<file path="src/rtl/uart_byte_rx.sv">
// uart_byte_rx: 8N1 UART receiver, 16x oversampled with 3-sample majority; define UART_RX_PARITY_EN for 8E1 with Parity_err
module uart_byte_rx #(
  parameter int CLK_FREQ = 50000000,
  parameter int SYNC_STAGES = 2
) (
  input  logic       clk,
  input  logic       reset,
  input  logic [2:0] Baud_set,
  input  logic       uart_rx,
  output logic [7:0] Data,
  output logic       Rx_done,
  output logic       Frame_err,
`ifdef UART_RX_PARITY_EN
  output logic       Parity_err,
`endif
  output logic       Rx_busy
);
  localparam int D0 = CLK_FREQ / (9600 * 16);
  localparam int D1 = CLK_FREQ / (19200 * 16);
  localparam int D2 = CLK_FREQ / (38400 * 16);
  localparam int D3 = CLK_FREQ / (57600 * 16);
  localparam int D4 = CLK_FREQ / (115200 * 16);
  typedef enum logic [2:0] {
    IDLE,
    START,
    DATA,
`ifdef UART_RX_PARITY_EN
    PARITY,
`endif
    STOP
  } state_t;
  state_t state;
  logic [SYNC_STAGES-1:0] sync;
  logic rx_s, rx_d, fall, tick, maj, s7, s8;
  logic [2:0] baud_l, bit_idx;
  logic [15:0] div_cnt, div_m1;
  logic [3:0] tick_cnt;
  logic [7:0] shift_reg;
`ifdef UART_RX_PARITY_EN
  logic par;
`endif
  assign rx_s = sync[SYNC_STAGES-1];
  assign fall = rx_d & ~rx_s;
  assign div_m1 = baud_l == 3'd1 ? 16'(D1 - 1) :
                  baud_l == 3'd2 ? 16'(D2 - 1) :
                  baud_l == 3'd3 ? 16'(D3 - 1) :
                  baud_l == 3'd4 ? 16'(D4 - 1) : 16'(D0 - 1);
  assign tick = div_cnt == div_m1;
  // the third sample is the live one, so the vote resolves on tick 9 itself
  assign maj = (s7 & s8) | (s7 & rx_s) | (s8 & rx_s);
  // synchroniser, oversampling counters and frame FSM with registered pulses
  always_ff @(posedge clk) begin
    if (reset) begin
      sync <= '1;
      rx_d <= 1'b1;
      state <= IDLE;
      baud_l <= '0;
      div_cnt <= '0;
      tick_cnt <= '0;
      bit_idx <= '0;
      s7 <= 1'b0;
      s8 <= 1'b0;
      shift_reg <= '0;
      Data <= '0;
      Rx_done <= 1'b0;
      Frame_err <= 1'b0;
      Rx_busy <= 1'b0;
`ifdef UART_RX_PARITY_EN
      par <= 1'b0;
      Parity_err <= 1'b0;
`endif
    end else begin
      sync <= {sync[SYNC_STAGES-2:0], uart_rx};
      rx_d <= rx_s;
      Rx_done <= 1'b0;
      Frame_err <= 1'b0;
`ifdef UART_RX_PARITY_EN
      Parity_err <= 1'b0;
`endif
      if (state == IDLE) begin
        if (fall) begin
          baud_l <= Baud_set;
          div_cnt <= '0;
          tick_cnt <= '0;
          bit_idx <= '0;
          Rx_busy <= 1'b1;
          state <= START;
        end
      end else begin
        div_cnt <= tick ? '0 : div_cnt + 16'd1;
        if (tick) begin
          tick_cnt <= tick_cnt + 4'd1;
          if (tick_cnt == 4'd7) s7 <= rx_s;
          if (tick_cnt == 4'd8) s8 <= rx_s;
          if (tick_cnt == 4'd9) begin
            if (state == START && maj) begin
              state <= IDLE;
              Rx_busy <= 1'b0;
            end
            if (state == DATA) shift_reg[bit_idx] <= maj;
`ifdef UART_RX_PARITY_EN
            if (state == PARITY) par <= maj;
`endif
            if (state == STOP) begin
              state <= IDLE;
              Rx_busy <= 1'b0;
              if (!maj) Frame_err <= 1'b1;
`ifdef UART_RX_PARITY_EN
              else if (^{shift_reg, par}) Parity_err <= 1'b1;
`endif
              else begin
                Data <= shift_reg;
                Rx_done <= 1'b1;
              end
            end
          end
          if (tick_cnt == 4'd15) begin
            if (state == START) begin
              state <= DATA;
              bit_idx <= '0;
            end
            if (state == DATA) begin
              bit_idx <= bit_idx + 3'd1;
`ifdef UART_RX_PARITY_EN
              if (bit_idx == 3'd7) state <= PARITY;
`else
              if (bit_idx == 3'd7) state <= STOP;
`endif
            end
`ifdef UART_RX_PARITY_EN
            if (state == PARITY) state <= STOP;
`endif
          end
        end
      end
    end
  end
endmodule

</file>
<file path="config.mk">
export PLATFORM = asap7
export DESIGN_NAME = uart_byte_rx
export DESIGN_NICKNAME = d
export VERILOG_FILES = /design/src/rtl/uart_byte_rx.sv
export SDC_FILE = /design/constraint.sdc
export NUM_CORES = 1
export LEC_CHECK = 0
export ABC_AREA = 1
export BUFFER_PORTS_ARGS = -buffer_cell BUFx4_ASAP7_75t_R
export CAP_MARGIN = 30
export CELL_PAD_IN_SITES_DETAIL_PLACEMENT = 0
export CELL_PAD_IN_SITES_GLOBAL_PLACEMENT = 1
export CORE_ASPECT_RATIO = 0.5
export CORE_MARGIN = 2
export CORE_UTILIZATION = 45
export CORNER = BC
export DETAILED_ROUTE_END_ITERATION = 8
export PLACE_DENSITY = 0.87
export SLEW_MARGIN = 5
export SYNTH_ARGS = -nofsm -noshare
export SYNTH_HDL_FRONTEND = slang
export SYNTH_SLANG_ARGS = --single-unit
export TNS_END_PERCENT = 5
</file>
<file path="constraint.sdc">
# times in ps, capacitances in fF
create_clock -name clk -period 400 [get_ports clk]
set_input_delay 80 -clock clk [delete_from_list [all_inputs] [get_ports clk]]
set_output_delay 80 -clock clk [all_outputs]
set_load 0.5 [all_outputs]
</file>
Word level (Yosys, flattened, before mapping)
Cells that the tools add are included.
- register bits after elaboration: 53
- input bits: 6
- output and inout bits: 11
- add/sub/neg operators: 3
- $lt $le $gt $ge: 2
- equality and inequality tests: 14
- multiplexer cells: 37
- bitwise logic cells: 11
- reduce and logical (&&, ||, !) cells: 17
- operators with widths (cell ; count):
    16-bit two-way mux ; 3
    3-bit two-way mux ; 16
    9-bit two-way mux ; 4
    16-bit by 1-bit adder with 16-bit output (second input constant) ; 1
    16-bit by 9-bit == test with 1-bit output ; 1
    3-bit by 2-bit == test with 1-bit output (second input constant) ; 4
    4-bit == test (second input constant) ; 3
    4-bit two-way mux ; 3
    4-bit AND reduction ; 3
    1-bit two-way mux ; 9
    8-bit bitwise mux ; 1
    3-bit by 1-bit == test with 1-bit output (second input constant) ; 2
    3-bit == test (second input constant) ; 2
    3-bit AND reduction ; 2
    2-bit nonzero test ; 3
    3-bit nonzero test ; 2
    1-bit inverter ; 5
    5-bit AND reduction ; 1
    5-bit OR reduction ; 1
    4-bit by 1-bit adder with 4-bit output (second input constant) ; 1
    1-bit AND ; 4
    4-bit by 3-bit == test with 1-bit output (second input constant) ; 1
    3-bit by 4-bit less-than comparator with 1-bit output (second input constant) ; 1
    2-bit AND reduction ; 2
    7 further kinds ; 9

Depth between registers and ports, before layout
Gate-level depths: netlist (run 1).
- depth in word-level cells: 13
- depth in mapped cells: 13
- depth with buffers taken out: 12

Worst setup path before layout (run 1)
Ideal clock, no wire load.
- path kind: register to register
- start: reg state[1]
- end: reg bit_idx[0]
- setup time: 15.4 ps
- arrival time: 235.0 ps
- required time: 384.6 ps
- slack: 149.7 ps
- stages on the path, launching flop included: 10
- clock period less this slack: 250.3 ps
- cells stage by stage: DFFHQNx1 AND2x2 INVx2 AO21x1 BUFx2 INVx1 AOI21x1 NAND2x2 AND2x2 NOR2x2
- longest elaborated chain between the ends: 5
- ends and longest elaborated chain (what ; line ; source):
    start, declared ; 32 ; state_t state;
    start signal, assigned ; 56 ; state <= IDLE;
    start signal, assigned ; 87 ; state <= START;
    start signal, assigned ; 97 ; state <= IDLE;
    3-bit by 2-bit == test with 1-bit output ; 122 ; if (state == DATA) begin
    3-bit two-way mux ; 122 ;
    3-bit two-way mux ; 117 ; if (tick_cnt == 4'd15) begin
    3-bit two-way mux ; 91 ; if (tick) begin
    3-bit two-way mux ; 80 ; if (state == IDLE) begin
    end signal, assigned ; 123 ; bit_idx <= bit_idx + 3'd1;
    end, declared ; 35 ; logic [2:0] baud_l, bit_idx;
Several ways; a longest one is shown, not always the timed one. The select of a mux whose other input is x is not followed.
A chain may end at the register's enable or synchronous reset.

Worst setup path in the final report (run 1)
Same ends and word-level chain as after synthesis.

==> flow_summary.rst, run 1 <==
.. list-table::
   :header-rows: 1

   * - Metric
     - Value
   * - Worst hold stages
     - 1
   * - Area taken by flip-flops and latches
     - 15.16 um2
   * - Yosys reg bits
     - 52
   * - Total number of vias
     - 3,053
   * - Die Footprint
     - 213.8 um2
   * - Source of the worst hold timing path
     - sync[0]
   * - Net count of the finished layout
     - 427
   * - Flip-flop count of the largest register after layout
     - 16
   * - Fraction of the yosys area taken by sequential cells
     - 30.88%
   * - Floorplan core area
     - 103.1 um2
   * - Final wirelength
     - 787 um
   * - Arithmetic-cell share of the synthesized area counting full adders, half adders and majority gates
     - 0.2672%
   * - Combinational family with the most area after synthesis
     - simple AND/OR/NAND/NOR gates
   * - Leading area contributor after synthesis
     - DFFHQNx1_ASAP7_75t_R
   * - Avg Synthesized Cell Area
     - 0.1195 um2
   * - DRC violation count after routing
     - 0
   * - Top cell types by occurrence after synthesis
     - 62 x INVx1_ASAP7_75t_R, 52 x DFFHQNx1_ASAP7_75t_R, 46 x NAND2x1_ASAP7_75t_R, 45 x NOR2x1_ASAP7_75t_R, 35 x AOI21x1_ASAP7_75t_R
   * - Number of global-route vias before repair
     - 2,930
   * - Post-synthesis to final-layout area growth
     - 6.384%
   * - Data arrival time of the worst path
     - 337 ps
   * - Hold-fix buffers, CTS
     - 0
   * - Fin crit share
     - 74.44%
   * - Distinct cell type count of the synthesized netlist
     - 32
   * - Initial standard-cell utilization of the core
     - 47.62%
   * - Max-Cap Viols
     - 0
   * - IR drop worst, VDD
     - 0.003160 V
   * - Worst setup slack after placement
     - 99.09 ps
   * - Number of post-CTS setup repair buffers
     - 0
   * - Syn. warnings
     - 1
   * - CTS resizes
     - 0
   * - R2r worst-path depth
     - 8
   * - Leading register cell type out of synthesis
     - DFFHQNx1_ASAP7_75t_R
   * - Antenna diodes
     - 0
   * - Measured slew at the worst slew-check pin
     - 102.2 ps
   * - Weighted congestion at the end of routability-driven global placement
     - 0.5446
   * - GR Overflow Total
     - 0
   * - Clock insertion delay at the later pin of the skew report
     - 46 ps
   * - Status
     - completed
   * - Antenna-violating nets left
     - 0
   * - Placed cell areas
     - 50.86 um2
   * - Startpoint of the worst register-to-register path
     - state[1]
   * - Post-synth design cell area
     - 49.11 um2
   * - Class of the most critical hold timing path
     - register to register
   * - Leading post-synthesis cells by cell area
     - DFFHQNx1_ASAP7_75t_R 31%, AOI21x1_ASAP7_75t_R 8.3%, NAND2x1_ASAP7_75t_R 8.2%, OAI21x1_ASAP7_75t_R 8.1%, NOR2x1_ASAP7_75t_R 8.0%
   * - Tightest hold margin
     - 30.59 ps
   * - Path type of the worst setup path
     - register to register
   * - Routed wirelength normalized by instance count
     - 1.660 um
   * - Root Buffer
     - BUFx4_ASAP7_75t_R
   * - CTS tree
     - built
   * - Total half-perimeter wirelength after legalization and detailed placement
     - 620.3 um
   * - Slew Viols, Final
     - 0
   * - Design Area, Final
     - 52.24 um2
   * - Layout Skew
     - 3.340 ps
   * - Initial DRT Pass Iterations
     - 2
   * - Worst slew margin relative to its limit
     - 68.06%
   * - CTS sink cnt
     - 52
   * - CTS H-Tree Depth
     - 2
   * - Via-per-instance ratio
     - 6.441
   * - Slack of the worst reg-to-reg path
     - 102 ps
   * - Total chip power
     - 449.6 uW
   * - Clock-pin slew on the worst setup and hold paths
     - 24 ps
   * - Global-route wire length before repair
     - 1350 um
   * - Final Hold Vio Count
     - 0
   * - Initial DRC Count
     - 53
   * - Share of synthesized registers carrying an async set or reset
     - 0%
   * - Cells after synthesis
     - 411
   * - Complex-gate fraction of the synthesized area
     - 22.33%
   * - Shortest clock period the worst path allows after layout
     - 297.8 ps
   * - Hold-critical path endpoint
     - sync[1]
   * - Total number of placement rows
     - 26
   * - Critical R2R Capture
     - bit_idx[0]
   * - Smallest setup slack after layout
     - 102.2 ps
   * - Top fanout value on the critical path
     - 14
   * - Footprint of the multi-input gates
     - 29.34 um2
   * - Yosys top cell area share
     - 30.88%
   * - Count of filler cells inserted in the layout
     - 550
   * - Power density relative to cell area
     - 8606 nW/um2
   * - Simple-gate portion of the synthesized area
     - 36.16%
   * - Die W
     - 18.77 um
   * - Number of buffers between clock root and the deepest sink
     - 2
   * - Leakage component of the power
     - 32.18 nW
   * - Die height
     - 11.39 um
   * - Setup repair after global routing missed its margin
     - no
   * - Type of element launching the critical path
     - register
   * - Top-count cell post-synth
     - INVx1_ASAP7_75t_R
   * - Setup TNS
     - 0 ps
   * - Total track usage
     - 4.873%
   * - Final setup violation count
     - 0
   * - CTS Buf Count
     - 5
   * - I/O pin count
     - 17
   * - Data required time of the worst path
     - 440 ps
   * - Area share of xor/xnor cells in the synthesized design
     - 0.9798%
   * - Maximum number of pins on one net before global-route repair
     - 22
   * - Fraction of final layout cells sized beyond drive strength 1
     - 20.62%
   * - Kind of capture point of the worst setup path
     - register
   * - Number of port buffers
     - 16
   * - Max Clk Rate
     - 3358 MHz
   * - Syn Nets
     - 417
logic make-up after synthesis:
logic type / after synthesis
XOR/XNOR: 3
AO/OA/AOI/OAI: 98
AND/OR/NAND/NOR: 176
flip-flops: 52
buffers and inverters: 81
adder cells (fa/ha/maj): 1
metrics by stage:
stage               std cells  util (%)
global placement          466     49.32
floorplan                 411         -
detailed placement        466     49.32
finish                    474     50.66
global route              474     50.66
CTS                       474     50.66
cell type report:
cell class                 count  area share [%]
clock inverter                 2          0.8373
sequential                    52           29.03
inverter                      67           5.973
clock buffer                   6           1.814
tap                           52           2.903
timing repair buffer          17           3.293
multi-input combinational    278           56.15
layout by cell type (no fill, tap or decap), types with 7 or more instances in the layout:
master	count
INVx1_ASAP7_75t_R	62
DFFHQNx1_ASAP7_75t_R	52
NAND2x1_ASAP7_75t_R	46
NOR2x1_ASAP7_75t_R	45
AOI21x1_ASAP7_75t_R	35
OAI21x1_ASAP7_75t_R	34
AND3x1_ASAP7_75t_R	22
AND2x2_ASAP7_75t_R	21
BUFx4_ASAP7_75t_R	21
OA21x2_ASAP7_75t_R	14
NAND3x1_ASAP7_75t_R	14
AO21x1_ASAP7_75t_R	12
NAND2x2_ASAP7_75t_R	7
critical path, cell delays in order (launching register included):
cell,delay (ps)
DFFHQNx1_ASAP7_75t_R,53
AND2x2_ASAP7_75t_R,39
INVx2_ASAP7_75t_R,24
AO21x1_ASAP7_75t_R,40
INVx1_ASAP7_75t_R,35
AOI21x1_ASAP7_75t_R,47
NAND2x2_ASAP7_75t_R,19
AND2x2_ASAP7_75t_R,23
NOR2x2_ASAP7_75t_R,7
worst max path at each step:
stage / cells past startpoint / endpoint / startpoint
finish: 8 / bit_idx[0] / state[1]
global route: 8 / bit_idx[2] / state[1]
CTS: 8 / bit_idx[2] / state[1]
detailed placement: 8 / bit_idx[2] / state[1]
global placement: 8 / bit_idx[0] / state[1]
floorplan: 9 / bit_idx[0] / state[1]
power breakdown:
| group | switching (mW) | internal [mW] | total (mW) |
|---|---|---|---|
| clock network | 0.0746 | 0.0685 | 0.143 |
| registers | 0.00984 | 0.201 | 0.211 |
| logic | 0.0616 | 0.0338 | 0.0955 |
routing by layer:
metal | up-vias | global-route usage [%] | routed length [um]
M1 | 1326 | - | -
M2 | 1604 | 11.52 | 346
M3 | 105 | 9.302 | 362
M4 | 18 | 1.713 | 61
M5 | 0 | 1.026 | 17
M6 | 0 | 0 | 0
M7 | - | 0 | 0
Note: power is estimated with default switching activity, not from simulation.
==> run 2, diff against run 1 <==
--- a/config.mk
+++ b/config.mk
@@ -5,17 +5,17 @@
 export SDC_FILE = /design/constraint.sdc
 export NUM_CORES = 1
 export LEC_CHECK = 0
-export ABC_AREA = 1
+export ABC_AREA = 0
 export BUFFER_PORTS_ARGS = -buffer_cell BUFx4_ASAP7_75t_R
 export CAP_MARGIN = 30
 export CELL_PAD_IN_SITES_DETAIL_PLACEMENT = 0
 export CELL_PAD_IN_SITES_GLOBAL_PLACEMENT = 1
 export CORE_ASPECT_RATIO = 0.5
 export CORE_MARGIN = 2
-export CORE_UTILIZATION = 45
+export CORE_UTILIZATION = 44
 export CORNER = BC
 export DETAILED_ROUTE_END_ITERATION = 8
-export PLACE_DENSITY = 0.87
+export PLACE_DENSITY = 0.88
 export SLEW_MARGIN = 5
 export SYNTH_ARGS = -nofsm -noshare
 export SYNTH_HDL_FRONTEND = slang
==> constraint.sdc (replaced) <==
# times in ps, capacitances in fF
create_clock -name clk -period 240 [get_ports clk]
set_input_delay 48 -clock clk [delete_from_list [all_inputs] [get_ports clk]]
set_output_delay 48 -clock clk [all_outputs]
set_load 0.5 [all_outputs]
==> run 2 against run 1 <==
Effect of this change: sequential share of layout area up 1.2 points; clock skew up 1.2 ps; design area down 3.8%; synthesized cell count down 12%; register-to-register slack worse by 94 ps; maximum frequency up 28%; global-route usage up 0.48 points; sequential power up 66%; core utilization up 1.6 points; die area down 4.4%; cell count down 5.7%; critical path type unchanged.
==> flow_summary.rst, run 2 <==
.. list-table::
   :header-rows: 1

   * - Metric
     - Value
   * - Post-route insts no fill
     - 447
   * - Worst slew margin relative to its limit
     - 80.77%
   * - Top fanout value on the critical path
     - 12
   * - Most frequent standard cell in the layout excluding fill and tap cells
     - DFFHQNx1_ASAP7_75t_R
   * - Number of buffers between clock root and the deepest sink
     - 2
   * - Slew Viols, Final
     - 0
   * - Yosys reg bits
     - 52
   * - CTS H-Tree Depth
     - 2
   * - Antenna-violating nets left
     - 0
   * - Total half-perimeter wirelength after legalization and detailed placement
     - 686 um
   * - Arithmetic-cell share of the synthesized area counting full adders, half adders and majority gates
     - 0.5823%
   * - Type of element launching the critical path
     - register
   * - I/O pin count
     - 17
   * - Class of the most critical hold timing path
     - primary input to register
   * - Floorplan core area
     - 96.23 um2
   * - Routed M4 length
     - 68 um
   * - Share of synthesized registers carrying an async set or reset
     - 0%
   * - Via-per-instance ratio
     - 7.615
   * - Leading register cell type out of synthesis
     - DFFHQNx1_ASAP7_75t_R
   * - Power density relative to cell area
     - 14,070 nW/um2
   * - Maximum number of pins on one net before global-route repair
     - 25
   * - Path type of the worst setup path
     - register to register
   * - Antenna diodes
     - 0
   * - Placed Cells
     - 439
   * - GR Overflow Total
     - 0
   * - Setup TNS
     - 0 ps
   * - Number of global-route vias before repair
     - 3,155
   * - Yosys top cell area share
     - 33.65%
   * - Total track usage
     - 5.351%
   * - Flip-flop count of the largest register after layout
     - 16
   * - Top-count cell post-synth
     - DFFHQNx1_ASAP7_75t_R
   * - Data arrival time of the worst path
     - 268 ps
   * - Fin crit share
     - 96.71%
   * - Leakage component of the power
     - 33.72 nW
   * - Net count of the finished layout
     - 402
   * - Syn. warnings
     - 1
   * - Final wirelength
     - 904 um
   * - Clock-pin slew on the worst setup and hold paths
     - 24 ps
   * - Shortest clock period the worst path allows after layout
     - 232.1 ps
   * - Fraction of final layout cells sized beyond drive strength 1
     - 31.23%
   * - Avg Synthesized Cell Area
     - 0.1242 um2
   * - Die Footprint
     - 204.3 um2
   * - Max-Cap Viols
     - 0
   * - Number of port buffers
     - 16
   * - CTS Buf Count
     - 5
   * - CTS sink cnt
     - 52
   * - Total number of vias
     - 3,404
   * - Post-synthesis to final-layout area growth
     - 11.55%
   * - Initial DRT Pass Iterations
     - 4
   * - Leading area contributor after synthesis
     - DFFHQNx1_ASAP7_75t_R
   * - Setup repair after global routing missed its margin
     - no
   * - Leading post-synthesis cells by cell area
     - DFFHQNx1_ASAP7_75t_R 34%, OR3x1_ASAP7_75t_R 6.6%, AND4x1_ASAP7_75t_R 5.2%, OA211x2_ASAP7_75t_R 4.7%, NAND2x1_ASAP7_75t_R 4.5%
   * - Top library cells by usage in the layout, fill and taps aside
     - 51 x DFFHQNx1_ASAP7_75t_R, 41 x INVx1_ASAP7_75t_R, 34 x OR3x1_ASAP7_75t_R
   * - Number of post-CTS setup repair buffers
     - 0
   * - Final setup violation count
     - 0
   * - Top cell types by occurrence after synthesis
     - 52 x DFFHQNx1_ASAP7_75t_R, 41 x INVx1_ASAP7_75t_R, 34 x OR3x1_ASAP7_75t_R, 23 x AND4x1_ASAP7_75t_R, 23 x NAND2x1_ASAP7_75t_R
   * - Die height
     - 11.16 um
   * - Initial standard-cell utilization of the core
     - 46.83%
   * - Combinational family with the most area after synthesis
     - simple AND/OR/NAND/NOR gates
   * - Kind of capture point of the worst setup path
     - register
   * - Count of filler cells inserted in the layout
     - 470
   * - Die W
     - 18.31 um
   * - DRC violation count after routing
     - 0
   * - Status
     - completed
   * - Routed wirelength normalized by instance count
     - 2.022 um
   * - Global-route wire length before repair
     - 1469 um
   * - Cells after synthesis
     - 363
   * - Root Buffer
     - BUFx4_ASAP7_75t_R
   * - Layout Skew
     - 4.490 ps
   * - Max Clk Rate
     - 4308 MHz
   * - Design Area, Final
     - 50.27 um2
   * - Placed cell areas
     - 49.44 um2
   * - Total number of placement rows
     - 25
   * - Clock insertion delay at the later pin of the skew report
     - 46 ps
   * - Data required time of the worst path
     - 276 ps
   * - CTS tree
     - built
   * - Measured slew at the worst slew-check pin
     - 61.55 ps
   * - Routed length on M2
     - 348 um
   * - Weighted congestion at the end of routability-driven global placement
     - 0.5707
   * - Post-synth design cell area
     - 45.07 um2
   * - DR WL M3
     - 472 um
   * - Area share of xor/xnor cells in the synthesized design
     - 1.068%
   * - Fraction of the yosys area taken by sequential cells
     - 33.65%
   * - Final Hold Vio Count
     - 0
   * - Simple-gate portion of the synthesized area
     - 34.55%
   * - Initial DRC Count
     - 40
   * - Syn Nets
     - 369
   * - Distinct cell type count of the synthesized netlist
     - 36
   * - IR drop worst, VDD
     - 0.004288 V
   * - Complex-gate fraction of the synthesized area
     - 21.19%
run 2: area by class of cell:
| type | instances | area [um2] | area share (%) |
|---|---|---|---|
| clock buffer | 7 | 0.7436 | 1.479 |
| clock inverter | 1 | 0.07290 | 0.1450 |
| inverter | 42 | 1.852 | 3.683 |
| multi-input combinational | 242 | 25.86 | 51.45 |
| sequential | 52 | 15.18 | 30.19 |
| tap | 50 | 1.458 | 2.900 |
| timing repair buffer | 53 | 5.103 | 10.15 |
run 2: path summary, 6_finish.rpt:
kind,from,endpoint,slack (ps),depth (start not counted)
worst max-delay path,baud_l[0],s7,8,7
worst min-delay path,uart_rx,sync[0],21,2
worst max register to register,baud_l[0],s7,8,7
worst min register to register,sync[0],sync[1],30,1
run 2: cells by family (layout without fill, tap and decap cells):
| family | after synthesis | in the layout |
|---|---|---|
| buffers and inverters | 69 | 103 |
| adders and majority gates | 2 | 2 |
| xor gates and xnor gates | 3 | 3 |
| DFF | 52 | 52 |
| AOI/OAI and AO/OA | 74 | 74 |
| and+or+nand+nor | 163 | 163 |
run 2: what timing repair did:
| action | in CTS | in global routing |
|---|---|---|
| hold buffers | 0 | 0 |
| resized for setup | 0 | 1 |
| endpoints found under the setup margin | 0 | 1 |
run 2: routing by layer:
layer  up-vias  share of wire, %  track usage [%]
M7           -                 0                0
M3         172                52            11.90
M5           0               1.7           0.9691
M1        1379                 -                -
M6           0                 0                0
M2        1832                38            11.20
M4          21               7.5            1.488
run 2: per-stage QoR:
step / setup WS, ps / hold WS (ps) / power [mW] / util (%)
2_1_floorplan: 11.02 / 30.38 / 0.5018 / -
3_3_place_gp: 9.903 / 30.55 / 0.5348 / 51.38
3_5_place_dp: 5.796 / 31.37 / 0.5370 / 51.38
4_1_cts: 7.291 / 20.08 / 0.7062 / 52.23
5_1_grt: 2.827 / 18.73 / 0.7238 / 52.24
6_report: 7.890 / 20.69 / 0.7075 / 52.24
run 2: critical path, cell delays in order, from the launching register on:
cell and delay, ps:
DFFHQNx1_ASAP7_75t_R 51, BUFx3_ASAP7_75t_R 21, OR4x1_ASAP7_75t_R 28, AO221x1_ASAP7_75t_R 26, AO211x2_ASAP7_75t_R 29, BUFx3_ASAP7_75t_R 21, OR5x1_ASAP7_75t_R 35, OAI21x1_ASAP7_75t_R 7
run 2: power by group:
group / internal, mW / switching [mW] / leakage (nW)
Sequential: 0.337 / 0.0127 / 8.52
Clock: 0.0727 / 0.109 / 0.603
Combinational: 0.0754 / 0.101 / 24.6
Total: 0.485 / 0.222 / 33.7
==> run 3, diff against run 2 <==
--- a/config.mk
+++ b/config.mk
@@ -11,7 +11,7 @@
 export CELL_PAD_IN_SITES_DETAIL_PLACEMENT = 0
 export CELL_PAD_IN_SITES_GLOBAL_PLACEMENT = 1
 export CORE_ASPECT_RATIO = 0.5
-export CORE_MARGIN = 2
+export CORE_MARGIN = 2.5
 export CORE_UTILIZATION = 44
 export CORNER = BC
 export DETAILED_ROUTE_END_ITERATION = 8
==> run 3 against run 2 <==
Effect of this change: setup slack worse by 3.3 ps; cell count is 2.5% lower; non-clock buffer count is 10 lower; critical path type unchanged; hold slack better by 0.41 ps; maximum frequency is 1.4% lower.
==> flow_summary.rst, run 3 (synthesis gave the netlist of run 2 again) <==
.. list-table::
   :header-rows: 1

   * - Metric
     - Value
   * - Status
     - completed
   * - Source of the worst hold timing path
     - uart_rx
   * - Class of the most critical hold timing path
     - primary input to register
   * - Hold-critical path endpoint
     - sync[0]
   * - I/O pin count
     - 17
   * - Antenna-violating nets left
     - 0
   * - Number of global-route vias before repair
     - 3,127
   * - Total chip power
     - 704.2 uW
   * - R2r worst-path depth
     - 7
   * - Final Core Density
     - 51.24%
   * - Root Buffer
     - BUFx4_ASAP7_75t_R
   * - Net count of the finished layout
     - 392
   * - Kind of capture point of the worst setup path
     - register
   * - Footprint of the multi-input gates
     - 25.88 um2
   * - Data arrival time of the worst path
     - 270 ps
   * - Initial standard-cell utilization of the core
     - 46.83%
   * - Slack of the worst reg-to-reg path
     - 5 ps
   * - Antenna diodes
     - 0
   * - Clock insertion delay at the later pin of the skew report
     - 45 ps
   * - Flip-flop count of the largest register after layout
     - 16
   * - Critical R2R Capture
     - s7
   * - Top library cells by usage in the layout, fill and taps aside
     - 50 x DFFHQNx1_ASAP7_75t_R, 41 x INVx1_ASAP7_75t_R, 33 x OR3x1_ASAP7_75t_R
   * - GR Overflow Total
     - 0
   * - Max-Cap Viols
     - 0
   * - CTS H-Tree Depth
     - 2
   * - Die W
     - 19.31 um
   * - CTS tree
     - built
   * - Die height
     - 12.16 um
   * - Worst slew margin relative to its limit
     - 76.87%
   * - Data required time of the worst path
     - 275 ps
   * - Fin crit share
     - 98.07%
   * - Weighted congestion at the end of routability-driven global placement
     - 0.5597
   * - Floorplan core area
     - 96.23 um2
   * - Measured slew at the worst slew-check pin
     - 74.01 ps
   * - Power density relative to cell area
     - 14,280 nW/um2
   * - Number of buffers between clock root and the deepest sink
     - 2
   * - Top fanout value on the critical path
     - 17
   * - Final Hold Vio Count
     - 0
   * - Most frequent standard cell in the layout excluding fill and tap cells
     - DFFHQNx1_ASAP7_75t_R
   * - Number of port buffers
     - 16
   * - Slew Viols, Final
     - 0
   * - Clock-pin slew on the worst setup and hold paths
     - 21 ps
   * - Tightest hold margin
     - 21.10 ps
   * - Initial DRT Pass Iterations
     - 3
   * - Cell chain of the critical path
     - BUFx3 > OR4x1 > AO221x1 > AO211x2 > BUFx6f > OR5x1 > OAI21x1
   * - Leakage component of the power
     - 32.25 nW
   * - DRC violation count after routing
     - 0
   * - Startpoint of the worst register-to-register path
     - baud_l[0]
   * - Max Clk Rate
     - 4249 MHz
   * - Final setup violation count
     - 0
   * - Shortest clock period the worst path allows after layout
     - 235.4 ps
   * - Maximum number of pins on one net before global-route repair
     - 18
   * - Global-route wire length before repair
     - 1450 um
   * - Fraction of final layout cells sized beyond drive strength 1
     - 29.79%
   * - Via-per-instance ratio
     - 7.768
   * - Final wirelength
     - 897 um
   * - Total track usage
     - 4.608%
   * - Setup TNS
     - 0 ps
   * - Worst hold stages
     - 2
   * - CTS sink cnt
     - 52
   * - Area taken by flip-flops and latches
     - 15.19 um2
   * - Layout Skew
     - 2.908 ps
   * - Type of element launching the critical path
     - register
   * - Max stage delay on crit path
     - 51 ps
   * - Routed wirelength normalized by instance count
     - 2.057 um
   * - Path type of the worst setup path
     - register to register
   * - Total number of vias
     - 3,387
   * - Total half-perimeter wirelength after legalization and detailed placement
     - 689.1 um
   * - Die Footprint
     - 234.8 um2
   * - Count of filler cells inserted in the layout
     - 503
   * - Post-synthesis to final-layout area growth
     - 9.414%
   * - Total number of placement rows
     - 25
   * - Setup repair after global routing missed its margin
     - yes
   * - CTS Buf Count
     - 5
   * - Initial DRC Count
     - 119
   * - IR drop worst, VDD
     - 0.003441 V
   * - Slowest stage cell on the critical path
     - DFFHQNx2_ASAP7_75t_R
-- run 3: cell count changes in the layout (fill, tap and decap cells not counted), sizes merged --
cell	previous run	this run
INV	43	42
BUF	60	50
-- run 3: final cells by class --
cell class	count	area share, %
Inverter	42	3.755
Timing Repair Buffer	43	8.338
Multi-Input combinational cell	242	52.48
Clock buffer	7	1.656
Sequential cell	52	30.81
Tap cell	50	2.957
-- run 3: worst max-delay path, delay by kind of cell (launching register included) --
family          cells  cell delay, ps
compound gates      3              63
buf+inv             2              43
flops               1              51
simple gates        2              65
-- run 3: metal layers --
metal  wire, um  vias up  global-route usage (%)
M2          356     1854                   9.985
M1            -     1358                       -
M5           28        0                   1.429
M6            0        0                       0
M3          448      151                   9.513
M4           64       24                   1.254
M7            0        -                       0
-- run 3: per-stage QoR --
| step | cell area [um2] | worst slack (ps) | cells |
|---|---|---|---|
| floorplan | 45.07 | 11.02 | 363 |
| global placement | 48.45 | 9.043 | 429 |
| detailed placement | 48.45 | 3.993 | 429 |
| CTS | 49.27 | 5.303 | 436 |
| global route | 49.31 | -0.8046 | 436 |
| finish | 49.31 | 4.625 | 436 |
-- run 3: how the worst max path moves through the flow --
stage | endpoint | slack, ps | start
finish | s7 | 5 | baud_l[0]
detailed placement | div_cnt[6] | 4 | baud_l[1]
CTS | div_cnt[6] | 5 | baud_l[1]
global route | s7 | -0.8 | baud_l[0]
floorplan | div_cnt[15] | 11 | div_cnt[2]
global placement | div_cnt[1] | 9 | baud_l[1]
-- run 3: timing repair --
action	CTS	global route
endpoints found under the hold margin	0	0
gates resized for setup	0	3
setup endpoints to repair	0	14
hold buffers	0	0
setup buffers	0	0
-- run 3: power by group --
part           internal [mW]  switching [mW]  total [mW]
Clock                 0.0838           0.104       0.188
Combinational         0.0682          0.0990       0.167
Sequential             0.337          0.0117       0.349
Total                  0.490           0.215       0.704
